**src/rtl/axis_video_frame_gen.sv**
```systemverilog
// AXI4-Stream raster test-pattern source: ramp, LFSR noise, colour bars or solid fill,
// with SOF on tuser, EOL on tlast and full downstream backpressure support.
module axis_video_frame_gen #(
    parameter int          FRAME_WIDTH  = 20,
    parameter int          FRAME_HEIGHT = 10,
    parameter int          CHANNELS     = 3,
    parameter int          CH_WIDTH     = 8,
    parameter logic [31:0] LFSR_SEED    = 32'hACE1_2468,
    localparam int         DATA_W       = CHANNELS * CH_WIDTH
) (
    input  logic              clk,
    input  logic              reset,
    input  logic              enable,
    input  logic [1:0]        mode,
    input  logic [DATA_W-1:0] solid_color,
    output logic [DATA_W-1:0] m_axis_video_tdata,
    output logic              m_axis_video_tvalid,
    input  logic              m_axis_video_tready,
    output logic              m_axis_video_tuser,
    output logic              m_axis_video_tlast,
    output logic              frame_done,
    output logic [15:0]       frame_cnt
);

    localparam int XW    = (FRAME_WIDTH > 1) ? $clog2(FRAME_WIDTH) : 1;
    localparam int YW    = (FRAME_HEIGHT > 1) ? $clog2(FRAME_HEIGHT) : 1;
    localparam int BAR_W = (FRAME_WIDTH / 8 > 0) ? (FRAME_WIDTH / 8) : 1;
    localparam int BCW   = (BAR_W > 1) ? $clog2(BAR_W) : 1;

    localparam logic [XW-1:0]  X_LAST    = XW'(FRAME_WIDTH - 1);
    localparam logic [YW-1:0]  Y_LAST    = YW'(FRAME_HEIGHT - 1);
    localparam logic [BCW-1:0] BC_LAST   = BCW'(BAR_W - 1);
    localparam logic [31:0]    LFSR_MASK = 32'h8020_0003;

    typedef enum logic [0:0] {IDLE = 1'b0, RUN = 1'b1} state_t;

    state_t              state_r, state_s;
    logic [XW-1:0]       x_r, x_s;
    logic [YW-1:0]       y_r, y_s;
    logic [31:0]         lfsr_r, lfsr_s;
    logic [2:0]          bar_r, bar_s;
    logic [BCW-1:0]      bar_cnt_r, bar_cnt_s;
    logic [1:0]          mode_r, mode_s;
    logic [DATA_W-1:0]   solid_r, solid_s;
    logic [15:0]         fcnt_r, fcnt_s;
    logic [DATA_W-1:0]   tdata_r, tdata_s;
    logic                tvalid_r, tvalid_s;
    logic                tuser_r, tuser_s;
    logic                tlast_r, tlast_s;
    logic                done_r, done_s;
    logic                start_s;
    logic                xfer_s;

    function automatic logic [31:0] lfsr_step(input logic [31:0] s);
        lfsr_step = (s >> 1) ^ (s[0] ? LFSR_MASK : 32'h0000_0000);
    endfunction

    function automatic logic [DATA_W-1:0] pixel(
        input logic [1:0]        m,
        input logic [XW-1:0]     px,
        input logic [YW-1:0]     py,
        input logic [CH_WIDTH-1:0] fc,
        input logic [31:0]       lf,
        input logic [2:0]        bar,
        input logic [DATA_W-1:0] solid
    );
        logic [CH_WIDTH-1:0] ch;
        logic [2:0]          pat;
        logic                pbit;
        pixel = '0;
        ch    = '0;
        pbit  = 1'b0;
        // Bar 0 maps to pattern 7 (all channels on), bar 7 to pattern 0
        pat   = 3'd7 - bar;
        case (m)
            2'd0: begin
                for (int c = 0; c < CHANNELS; c++) begin
                    case (c)
                        0:       ch = CH_WIDTH'(px);
                        1:       ch = CH_WIDTH'(py);
                        2:       ch = fc;
                        default: ch = '0;
                    endcase
                    pixel[c*CH_WIDTH +: CH_WIDTH] = ch;
                end
            end
            2'd1: pixel = DATA_W'(lf);
            2'd2: begin
                for (int c = 0; c < CHANNELS; c++) begin
                    case (c % 3)
                        0:       pbit = pat[0];
                        1:       pbit = pat[1];
                        default: pbit = pat[2];
                    endcase
                    pixel[c*CH_WIDTH +: CH_WIDTH] = {CH_WIDTH{pbit}};
                end
            end
            2'd3:    pixel = solid;
            default: pixel = '0;
        endcase
    endfunction

    // Next-state, raster advance and next output beat
    always_comb begin
        state_s   = state_r;
        x_s       = x_r;
        y_s       = y_r;
        lfsr_s    = lfsr_r;
        bar_s     = bar_r;
        bar_cnt_s = bar_cnt_r;
        fcnt_s    = fcnt_r;
        tvalid_s  = tvalid_r;
        done_s    = 1'b0;
        start_s   = 1'b0;
        xfer_s    = tvalid_r & m_axis_video_tready;

        case (state_r)
            IDLE: begin
                if (enable) begin
                    start_s = 1'b1;
                end else begin
                    tvalid_s = 1'b0;
                end
            end
            RUN: begin
                if (!xfer_s) begin
                    state_s = RUN;
                end else if (x_r == X_LAST && y_r == Y_LAST) begin
                    fcnt_s = fcnt_r + 16'd1;
                    done_s = 1'b1;
                    if (enable) begin
                        start_s = 1'b1;
                    end else begin
                        state_s  = IDLE;
                        tvalid_s = 1'b0;
                    end
                end else if (x_r == X_LAST) begin
                    x_s       = '0;
                    y_s       = y_r + YW'(1);
                    bar_s     = 3'd0;
                    bar_cnt_s = '0;
                    lfsr_s    = lfsr_step(lfsr_r);
                end else begin
                    x_s    = x_r + XW'(1);
                    lfsr_s = lfsr_step(lfsr_r);
                    // Bar index saturates at 7 so no divider is needed
                    if (bar_r == 3'd7) begin
                        bar_s = bar_r;
                    end else if (bar_cnt_r == BC_LAST) begin
                        bar_cnt_s = '0;
                        bar_s     = bar_r + 3'd1;
                    end else begin
                        bar_cnt_s = bar_cnt_r + BCW'(1);
                    end
                end
            end
            default: begin
                state_s  = IDLE;
                tvalid_s = 1'b0;
            end
        endcase

        if (start_s) begin
            state_s   = RUN;
            x_s       = '0;
            y_s       = '0;
            lfsr_s    = LFSR_SEED;
            bar_s     = 3'd0;
            bar_cnt_s = '0;
            mode_s    = mode;
            solid_s   = solid_color;
            tvalid_s  = 1'b1;
        end else begin
            mode_s    = mode_r;
            solid_s   = solid_r;
        end

        tuser_s = tvalid_s && (x_s == '0) && (y_s == '0);
        tlast_s = tvalid_s && (x_s == X_LAST);
        if (tvalid_s) begin
            tdata_s = pixel(mode_s, x_s, y_s, CH_WIDTH'(fcnt_s), lfsr_s, bar_s, solid_s);
        end else begin
            tdata_s = '0;
        end
    end

    // State and registered outputs
    always_ff @(posedge clk) begin
        if (reset) begin
            state_r   <= IDLE;
            x_r       <= '0;
            y_r       <= '0;
            lfsr_r    <= LFSR_SEED;
            bar_r     <= 3'd0;
            bar_cnt_r <= '0;
            mode_r    <= 2'd0;
            solid_r   <= '0;
            fcnt_r    <= 16'd0;
            tdata_r   <= '0;
            tvalid_r  <= 1'b0;
            tuser_r   <= 1'b0;
            tlast_r   <= 1'b0;
            done_r    <= 1'b0;
        end else begin
            state_r   <= state_s;
            x_r       <= x_s;
            y_r       <= y_s;
            lfsr_r    <= lfsr_s;
            bar_r     <= bar_s;
            bar_cnt_r <= bar_cnt_s;
            mode_r    <= mode_s;
            solid_r   <= solid_s;
            fcnt_r    <= fcnt_s;
            tdata_r   <= tdata_s;
            tvalid_r  <= tvalid_s;
            tuser_r   <= tuser_s;
            tlast_r   <= tlast_s;
            done_r    <= done_s;
        end
    end

    assign m_axis_video_tdata  = tdata_r;
    assign m_axis_video_tvalid = tvalid_r;
    assign m_axis_video_tuser  = tuser_r;
    assign m_axis_video_tlast  = tlast_r;
    assign frame_done          = done_r;
    assign frame_cnt           = fcnt_r;

endmodule
```
**config.mk**
```make
export PLATFORM = asap7
export DESIGN_NAME = axis_video_frame_gen
export DESIGN_NICKNAME = d
export VERILOG_FILES = /design/src/rtl/axis_video_frame_gen.sv
export SDC_FILE = /design/constraint.sdc
export NUM_CORES = 1
export LEC_CHECK = 0
export BUFFER_PORTS_ARGS = -buffer_cell BUFx2_ASAP7_75t_R
export CORE_AREA = 0.5 0.5 18.7 18.9
export CORNER = BC
export DETAILED_ROUTE_END_ITERATION = 8
export DIE_AREA = 0 0 19.2 19.4
export PLACE_DENSITY = 0.4
export SYNTH_ARGS = -nofsm -noshare
export SYNTH_HDL_FRONTEND = slang
export SYNTH_SLANG_ARGS = --single-unit
```
**constraint.sdc**
```tcl
# times in ps, capacitances in fF
create_clock -name clk -period 665 [get_ports clk]
set_input_delay 66.5 -clock clk [delete_from_list [all_inputs] [get_ports clk]]
set_output_delay 66.5 -clock clk [all_outputs]
set_load 2 [all_outputs]
```
==> results of run 1 <==
state kept, by name, indices dropped and copies added (netlist names), 2 cells and up:
register            flops
bar_r                   3
frame_cnt              16
lfsr_r                 32
m_axis_video_tdata     24
mode_r                  2
solid_r                24
x_r                     5
y_r                     4
stage by stage:
stage	instances	setup WS, ps	util
final	841	249	0.281
after global routing	841	232	0.281
after detailed placement	810	249	0.263
after CTS	841	250	0.281
after global placement	810	258	0.263
after floorplan	640	400	-
cell type report:
cell class / instances / area (um2)
Fill cell: 1500 / 239
Tap cell: 136 / 3.97
Timing Repair Buffer: 75 / 5.50
Multi-Input combinational cell: 412 / 41.3
Inverter: 71 / 3.12
Clock buffer: 28 / 5.76
Clock inverter: 3 / 0.219
Sequential cell: 116 / 33.8
kinds of logic (layout without fill, tap and decap cells):
logic type      after synthesis  in the layout  synth area share
simple gates                235            235             0.261
compound gates              164            164             0.218
flops                       116            116             0.413
buf+inv                     112            177            0.0817
xor+xnor                     13             13            0.0260
per-layer routing:
metal	vias to the layer above	share of wire	global-route usage
M5	0	0.036	0.0241
M1	2263	-	-
M2	3196	0.43	0.152
M3	231	0.49	0.130
M6	0	0	0
M4	69	0.050	0.0176
M7	-	0	0
power by group:
part           switching [W]  internal (W)  leakage (nW)  total (W)
Combinational      0.0000344     0.0000254          36.1  0.0000598
Sequential        0.00000421      0.000273          18.5   0.000277
Clock               0.000116      0.000243          5.62   0.000359
placed cells by master, fill, tap and decap left out, types with 2 or more instances in the layout:
cell type / Yosys / layout
DFFHQNx1: 116 / 116
BUFx2: 25 / 73
INVx1: 70 / 70
AO21x1: 59 / 59
NOR2x1: 47 / 47
AND2x2: 46 / 46
NAND2x1: 45 / 45
AND3x1: 30 / 30
OA211x2: 30 / 30
OA21x2: 28 / 28
OR2x2: 17 / 17
OR3x1: 16 / 16
BUFx10: 0 / 16
OAI21x1: 15 / 15
OR4x1: 13 / 13
AOI21x1: 11 / 11
XNOR2x2: 10 / 10
OR5x1: 8 / 8
AND4x1: 7 / 7
AO32x1: 5 / 5
BUFx4f: 0 / 5
OAI22x1: 4 / 4
BUFx12: 0 / 4
OA31x2: 3 / 3
XNOR2x1: 3 / 3
INVx3: 0 / 3
NOR2x2: 2 / 2
AOI22x1: 2 / 2
AND5x1: 2 / 2
AO33x2: 2 / 2
BUFx24: 0 / 2
BUFx3: 10 / 2
path summary, 6_finish.rpt:
kind                                                       to  cells after the start                   start  slack, ps
worst max-delay path            m_axis_video_tlast$_SDFF_PP0_                      6       x_r[2]$_SDFF_PP0_        249
worst min-delay path                    solid_r[2]$_SDFF_PP0_                      2          solid_color[2]         24
worst max register to register  m_axis_video_tlast$_SDFF_PP0_                      6       x_r[2]$_SDFF_PP0_        249
worst min register to register         solid_r[17]$_SDFF_PP0_                      2  solid_r[17]$_SDFF_PP0_         45
==> impl_metrics.tcl, run 1 <==
set metrics [dict create \
    outcome "complete, no violations" \
    start_util 0.246 \
    cts_root_buf "BUFx4" \
    synth_top_area_cell "DFFHQNx1" \
    die-area_um2 372 \
    max_slew.worst_pin.slew_ps 235 \
    p_leak_nw 60.2 \
    cp_top_family "simple AND/OR/NAND/NOR gates" \
    gp_congestion 0.534 \
    yosys_warnings 1 \
    ctsHoldBuffers 0 \
    dpl.hpwl_um 1410 \
    post_drt_wl_per_cell_um 2.36 \
    final-setup-viol-count 0 \
    criticalPathCategory "flop to flop" \
    fin_setup_tns_ps 0 \
    layout.nets 723 \
    crit_required_ps 723 \
    cts_sinks 116 \
    ys_types 36 \
    grt_usage 0.0663 \
    total_power_w 0.000696 \
    ir_drop_mv 1.85 \
    core_um2 333 \
    cts_made_buffers 17 \
    synth-seq-cells 116 \
    cap_violations 0 \
    drc 0 \
    critPathBufInv 1 \
    grt_pass1_wl_um 3030 \
    drt_iter0_markers 61 \
    pin_count 74 \
    crit_arrival_ps 475 \
    vias_per_cell 6.85 \
    wl_m4_um 99 \
    slew_headroom 0.266 \
    cp-end-kind "flop" \
    cts_tree "built" \
    postCtsSetupRepairBufs 0 \
    synth_most_common_cell "DFFHQNx1" \
    yosysTopAreaCellShare 0.413 \
    grt_pass1_vias 5543 \
    via_count 5759 \
    crit_slowest_cell "NAND2x1" \
    layout-drive-gt1-share 0.355 \
    wl_m2_um 846 \
    finalHoldWorstSlack_ps 23.5 \
    finalHoldViolCount 0 \
    cts_resized 0 \
    firstDrtPassIters 2 \
    finalCritPeriodShare 0.626 \
    die_h_um 19.4 \
    power_density_nw_per_um2 7430 \
    fmax_ghz 2.40 \
    yosysSeqAreaShare 0.413 \
    cts-htree-levels 4 \
    placed_cell_area_um2 87.8 \
    routed_wl_um 1990 \
    rsz0062_at_grt "false" \
    finalCriticalPeriod_ps 416 \
    yosys-top-cells-area "DFFHQNx1 (41%), AO21x1 (6.3%), NOR2x1 (5.0%)" \
    finClkSkew_ps 7.67 \
    synth_area_um2 81.9 \
    area_growth_pct 14.5 \
    grt_max_degree 45 \
    antennaDiodeCount 0 \
    synthesis.nets 670 \
    rows 68 \
    stdcell_area_um2 93.7 \
    cts_buffer_depth 2 \
    synth_flop_cell "DFFHQNx1" \
    cpPeakStageDelay_ps 117 \
    synthCells 640 \
    syn_area_per_cell_um2 0.128 \
    cp_max_fo 44 \
    drt.antenna.violating_nets 0 \
    cp-start-kind "flop" \
    die_w_um 19.2 \
    hold_class "primary input to flop" \
    slew_viol_final 0 \
    synthTopCellsByCount "DFFHQNx1 (116), INVx1 (70), AO21x1 (59)" \
    crit_chain "INVx2, OR5x1, OA31x2, NAND2x1, NOR2x1, AND4x1" \
    clk_pin_slew_ps 11 \
    io_buffers 73 \
    synthArstFlopShare 0 \
    wl_m3_um 970 \
    clock_latency_ps 66 \
    grt_overflow 0 \
]
Power figures use the tool's default switching activity.
==> inputs of run 2 (changes only) <==
--- a/config.mk
+++ b/config.mk
@@ -10,7 +10,7 @@
 export CORNER = BC
 export DETAILED_ROUTE_END_ITERATION = 8
 export DIE_AREA = 0 0 19.2 19.4
-export PLACE_DENSITY = 0.4
+export PLACE_DENSITY = 0.41
 export SYNTH_ARGS = -nofsm -noshare
 export SYNTH_HDL_FRONTEND = slang
 export SYNTH_SLANG_ARGS = --single-unit
==> constraint.sdc (replaced) <==
# times in ps, capacitances in fF
create_clock -name clk -period 370 [get_ports clk]
set_input_delay 37 -clock clk [delete_from_list [all_inputs] [get_ports clk]]
set_output_delay 37 -clock clk [all_outputs]
set_load 2 [all_outputs]
==> impl_metrics.tcl, run 2 (synthesis gave the netlist of run 1 again) <==
set metrics [dict create \
    core_um2 333 \
    grt_pass1_wl_um 2910 \
    crit_slowest_cell "AND3x1" \
    final_util 0.287 \
    drt_iter0_markers 66 \
    cts_resized 0 \
    cts_sinks 116 \
    cp_max_fo 21 \
    crit_required_ps 427 \
    slew_viol_final 0 \
    largest_reg_flops 32 \
    finalHoldWorstSlack_ps 2.97 \
    crit_arrival_ps 359 \
    rows 68 \
    criticalPathCategory "flop to flop" \
    final_cell_mix "DFFHQNx1 (116), BUFx2 (90), INVx1 (70), AO21x1 (59), NOR2x1 (47)" \
    p_leak_nw 61.8 \
    cp-start-kind "flop" \
    finalHoldViolCount 0 \
    finClkSkew_ps 3.70 \
    start_util 0.246 \
    fin_setup_tns_ps 0 \
    io_buffers 73 \
    firstDrtPassIters 4 \
    post_drt_wl_per_cell_um 2.17 \
    max_slew.worst_pin.slew_ps 104 \
    finalCritPeriodShare 0.816 \
    pin_count 74 \
    rsz0062_at_grt "false" \
    gp_congestion 0.551 \
    clk_pin_slew_ps 11 \
    final-setup-viol-count 0 \
    cpPeakStageDelay_ps 45 \
    crit_top_cell "OA21x2" \
    die-area_um2 372 \
    hold_class "primary input to flop" \
    cp_top_family "compound AO/OA/AOI/OAI gates" \
    cts_made_buffers 17 \
    drc 0 \
    grt_max_degree 35 \
    drt.antenna.violating_nets 0 \
    cp-end-kind "flop" \
    outcome "complete, no violations" \
    grt_overflow 0 \
    dpl.hpwl_um 1390 \
    layout-drive-gt1-share 0.378 \
    postCtsSetupRepairBufs 0 \
    power_density_nw_per_um2 12800 \
    grt_pass1_vias 5469 \
    cts_buffer_depth 2 \
    grt_usage 0.0635 \
    routed_wl_um 1880 \
    die_w_um 19.2 \
    slew_headroom 0.676 \
    area_growth_pct 16.7 \
    crit_chain "INVx1, AND3x1, BUFx3, AO31x2, OA21x2, NOR2x2, AO33x2, OA21x2" \
    vias_per_cell 6.59 \
    cts_tree "built" \
    place_ws_ps 71.0 \
    critPathBufInv 2 \
    clock_latency_ps 63 \
    top_register "lfsr_r" \
    ir_drop_mv 3.76 \
    layout.nets 748 \
    via_count 5711 \
    antennaDiodeCount 0 \
    cts-htree-levels 4 \
    die_h_um 19.4 \
    layout_commonest_cell "DFFHQNx1" \
    postLayoutSetupSlackWorst_ps 68.1 \
    cap_violations 0 \
    finalCriticalPeriod_ps 302 \
    cts_root_buf "BUFx4" \
    fmax_ghz 3.31 \
]
[run 2: cell count changes in the layout (fill, tap and decap cells not counted), sizes merged]
cell  delta
BUF     +26
[run 2: worst paths after layout]
kind	from	endpoint	slack, ps	cells past startpoint
worst max-delay path	m_axis_video_tvalid$_SDFF_PP0_	m_axis_video_tdata[18]$_SDFF_PP0_	68	8
worst min-delay path	solid_color[15]	solid_r[15]$_SDFF_PP0_	3	3
worst max register to register	m_axis_video_tvalid$_SDFF_PP0_	m_axis_video_tdata[18]$_SDFF_PP0_	68	8
worst min register to register	solid_r[20]$_SDFF_PP0_	solid_r[20]$_SDFF_PP0_	45	2
[run 2: per-stage QoR]
step	area [um2]	power, W	instances
2_1_floorplan	81.9	0.000603	640
3_3_place_gp	88.8	0.000622	821
3_5_place_dp	88.8	0.000622	821
4_1_cts	95.5	0.00124	867
5_1_grt	95.5	0.00126	867
6_report	95.5	0.00123	867
[run 2: timing repair]
action | CTS | global route
hold buffers | 14 | 0
hold endpoints to repair | 20 | 0
setup endpoints to repair | 0 | 0
[run 2: power by group]
group | total, W | internal [W] | leakage [nW] | switching, W
sequential | 0.000497 | 0.000491 | 18.5 | 0.00000669
combinational | 0.000113 | 0.0000494 | 38.0 | 0.0000632
clock | 0.000615 | 0.000410 | 5.32 | 0.000205
[run 2: worst register-to-register path, delay by kind of cell, from the launching register on]
kind                   cells  stage delay (ps)
AO/OA/AOI/OAI              4              123
buffers and inverters      2               51
flip-flops                 1               43
AND/OR/NAND/NOR            2               80
[run 2: area by class of cell]
type                    count  area [um2]
multi-input cells         412        41.3
clock buffers              29        5.45
clock inverters             3       0.277
fillers                  1535         238
flip-flops and latches    116        33.8
inverters                  71        3.12
repair buffers            100        7.54
well taps                 136        3.97
[run 2: metal layers]
layer  GRT usage  wire length [um]  part of all wire
M7             0                 0                 0
M6             0                 0                 0
M5        0.0199                55             0.029
M4        0.0187                90             0.048
M3         0.124               909              0.48
M2         0.147               829              0.44
==> inputs of run 3 (changes only) <==
==> config.mk (replaced) <==
export PLATFORM = asap7
export DESIGN_NAME = axis_video_frame_gen
export DESIGN_NICKNAME = d
export VERILOG_FILES = /design/src/rtl/axis_video_frame_gen.sv
export SDC_FILE = /design/constraint.sdc
export NUM_CORES = 1
export LEC_CHECK = 0
export ABC_AREA = 1
export BUFFER_PORTS_ARGS = -buffer_cell BUFx2_ASAP7_75t_R
export CORE_AREA = 0.5 0.5 20 20.2
export CORNER = BC
export DETAILED_ROUTE_END_ITERATION = 8
export DIE_AREA = 0 0 20.5 20.7
export PLACE_DENSITY = 0.39
export SYNTH_ARGS = -nofsm -noshare
export SYNTH_HDL_FRONTEND = slang
export SYNTH_SLANG_ARGS = --single-unit
==> constraint.sdc (replaced) <==
# times in ps, capacitances in fF
create_clock -name clk -period 280 [get_ports clk]
set_input_delay 28 -clock clk [delete_from_list [all_inputs] [get_ports clk]]
set_output_delay 28 -clock clk [all_outputs]
set_load 2 [all_outputs]
==> impl_metrics.tcl, run 3 <==
set metrics [dict create \
    p_int_w 0.00129 \
    die_h_um 20.7 \
    top_register "lfsr_r" \
    layout_commonest_cell "NOR2x1" \
    layout.nets 920 \
    synthArstFlopShare 0 \
    ff2ff_path_depth 11 \
    synthesis.nets 786 \
    cts_root_buf "BUFx4" \
    gp_congestion 0.522 \
    crit_required_ps 329 \
    synth_area_um2 93.2 \
    cap_violations 0 \
    core_um2 378 \
    rsz0062_at_grt "true" \
    postCtsSetupRepairBufs 0 \
    power_density_nw_per_um2 15200 \
    grt_pass1_vias 6034 \
    swShare 0.249 \
    synth_flop_cell "DFFHQNx1" \
    synth_top_area_cell "DFFHQNx1" \
    p_sw_w 0.000425 \
    cp-end-kind "flop" \
    dpl.hpwl_um 1540 \
    routed_wl_um 2030 \
    largest_reg_flops 32 \
    clock_latency_ps 62 \
    cts_sinks 116 \
    slew_headroom 0.627 \
    cp.depth 11 \
    fin_setup_tns_ps 0 \
    rows 72 \
    endpoint "m_axis_video_tdata[15]$_SDFF_PP0_" \
    cpPeakStageDelay_ps 54 \
    crit_arrival_ps 317 \
    syn_area_per_cell_um2 0.123 \
    combPwrFrac 0.124 \
    finalHoldViolCount 0 \
    die_w_um 20.5 \
    cp_max_fo 7 \
    crit_chain "NOR2x2, NAND2x2, NOR2x2, BUFx3, AOI21x1, INVx2, AOI21x1, NOR2x1, NOR3x1, INVx1, AOI21x1" \
    p_leak_nw 67.2 \
    layout-drive-gt1-share 0.280 \
    rrSetupSlack_ps 13 \
    finalHoldWorstSlack_ps 3.59 \
    antennaDiodeCount 0 \
    r2r-start "x_r[0]$_SDFF_PP0_" \
    crit_slowest_cell "DFFHQNx1" \
    io_buffers 73 \
    yosysTopAreaCellShare 0.363 \
    yosys_warnings 1 \
    synthCells 756 \
    drt.antenna.violating_nets 0 \
    post_drt_wl_per_cell_um 1.94 \
    cts-htree-levels 4 \
    drt_iter0_markers 61 \
    slew_viol_final 0 \
    final-setup-viol-count 0 \
    firstDrtPassIters 3 \
    pin_count 74 \
    critPathBufInv 3 \
    worstSetupStartpoint "x_r[0]$_SDFF_PP0_" \
    ys_types 31 \
    grt_pass1_wl_um 3170 \
    area_growth_pct 20.4 \
    max_slew.worst_pin.slew_ps 119 \
    cp_top_family "simple AND/OR/NAND/NOR gates" \
    finalCriticalPeriod_ps 267 \
    fmax_ghz 3.74 \
    outcome "complete, no violations" \
    finalCritPeriodShare 0.955 \
    cts_buffer_depth 2 \
    hold_class "primary input to flop" \
    cts_made_buffers 17 \
    final_cell_mix "NOR2x1 (212), BUFx2 (117), DFFHQNx1 (116), INVx1 (82), NAND2x1 (79)" \
    grt_max_degree 36 \
    via_count 6079 \
    drc 0 \
    grt_overflow 0 \
    rr_endpoint "m_axis_video_tdata[15]$_SDFF_PP0_" \
    cts_tree "built" \
    yosys-top-cells-area "DFFHQNx1 (36%), NOR2x1 (20%), NAND2x1 (7.4%)" \
    clk_pin_slew_ps 11 \
    finClkSkew_ps 3.53 \
    criticalPathCategory "flop to flop" \
    grt_usage 0.0617 \
    ir_drop_mv 4.75 \
    cp-start-kind "flop" \
    synthTopCellsByCount "NOR2x1 (212), DFFHQNx1 (116), INVx1 (82)" \
    die-area_um2 424 \
    synth-seq-cells 116 \
    p_seq_frac 0.387 \
    start_util 0.247 \
    synth_most_common_cell "NOR2x1" \
    nFillCells 1813 \
    crit_top_cell "AOI21x1" \
    vias_per_cell 5.81 \
    yosysSeqAreaShare 0.363 \
    p_clk_frac 0.489 \
]
run 3: cell types whose count changed in the layout (fill, tap and decap cells not counted), moves of 21 or more:
cell,previous run,this run
AOI21x1,11,41
OA211x2,30,1
OAI21x1,15,39
AO21x1,59,26
BUFx2,90,117
AND3x1,30,9
NAND2x1,45,79
NOR2x1,47,212
run 3: what timing repair did:
action | in CTS | in global routing
setup endpoints to repair | 0 | 7
gates resized for setup | 0 | 1
hold buffers | 43 | 0
endpoints found under the hold margin | 51 | 0
run 3: metrics by stage:
| step | setup WS (ps) | instances | util | total power [W] | instance area [um2] |
|---|---|---|---|---|---|
| after floorplan | 19.6 | 756 | - | 0.000840 | 93.2 |
| after global placement | 12.1 | 972 | 0.273 | 0.000884 | 103 |
| after detailed placement | 14.1 | 972 | 0.273 | 0.000883 | 103 |
| after CTS | 11.7 | 1046 | 0.297 | 0.00173 | 112 |
| after global routing | -1.37 | 1046 | 0.297 | 0.00176 | 112 |
| final | 12.5 | 1046 | 0.297 | 0.00171 | 112 |
run 3: power by group through the flow:
stage	registers (W)	clock network, W	logic (W)
4_1_cts	0.000662	0.000853	0.000217
3_5_place_dp	0.000680	0	0.000203
2_1_floorplan	0.000679	0	0.000160
6_report	0.000662	0.000836	0.000213
3_3_place_gp	0.000680	0	0.000204
5_1_grt	0.000662	0.000874	0.000226
run 3: routing by layer:
| layer | up-vias | routed length [um] | track usage |
|---|---|---|---|
| M1 | 2606 | - | - |
| M4 | 69 | 76 | 0.0162 |
| M3 | 160 | 942 | 0.115 |
| M5 | 0 | 52 | 0.0190 |
| M2 | 3244 | 958 | 0.152 |
| M6 | 0 | 0 | 0 |
| M7 | - | 0 | 0 |
run 3: cell type report:
type	instances	area (um2)	share of cell area
multi-input cells	517	52.6	0.469
flip-flops and latches	116	33.8	0.301
repair buffers	146	11.5	0.102
clock buffers	28	5.60	0.0499
inverters	92	4.20	0.0374
well taps	144	4.20	0.0374
clock inverters	3	0.248	0.00221
run 3: worst min path at each step:
stage	start	to	depth (start not counted)
floorplan	solid_color[0]	solid_r[0]$_SDFF_PP0_	2
global placement	solid_r[21]$_SDFF_PP0_	solid_r[21]$_SDFF_PP0_	3
detailed placement	solid_r[11]$_SDFF_PP0_	solid_r[11]$_SDFF_PP0_	3
CTS	reset	mode_r[0]$_SDFF_PP0_	3
global route	reset	mode_r[0]$_SDFF_PP0_	3
finish	reset	mode_r[0]$_SDFF_PP0_	3
run 3: kinds of logic after synthesis:
| group | share of synthesized area |
|---|---|
| simple gates | 0.397 |
| compound gates | 0.149 |
| buf+inv | 0.0734 |
| flops | 0.363 |
| xor+xnor | 0.0172 |
run 3: worst min-delay path: stages:
cell and delay, ps:
BUFx2 10, BUFx2 23, NOR2x1 13
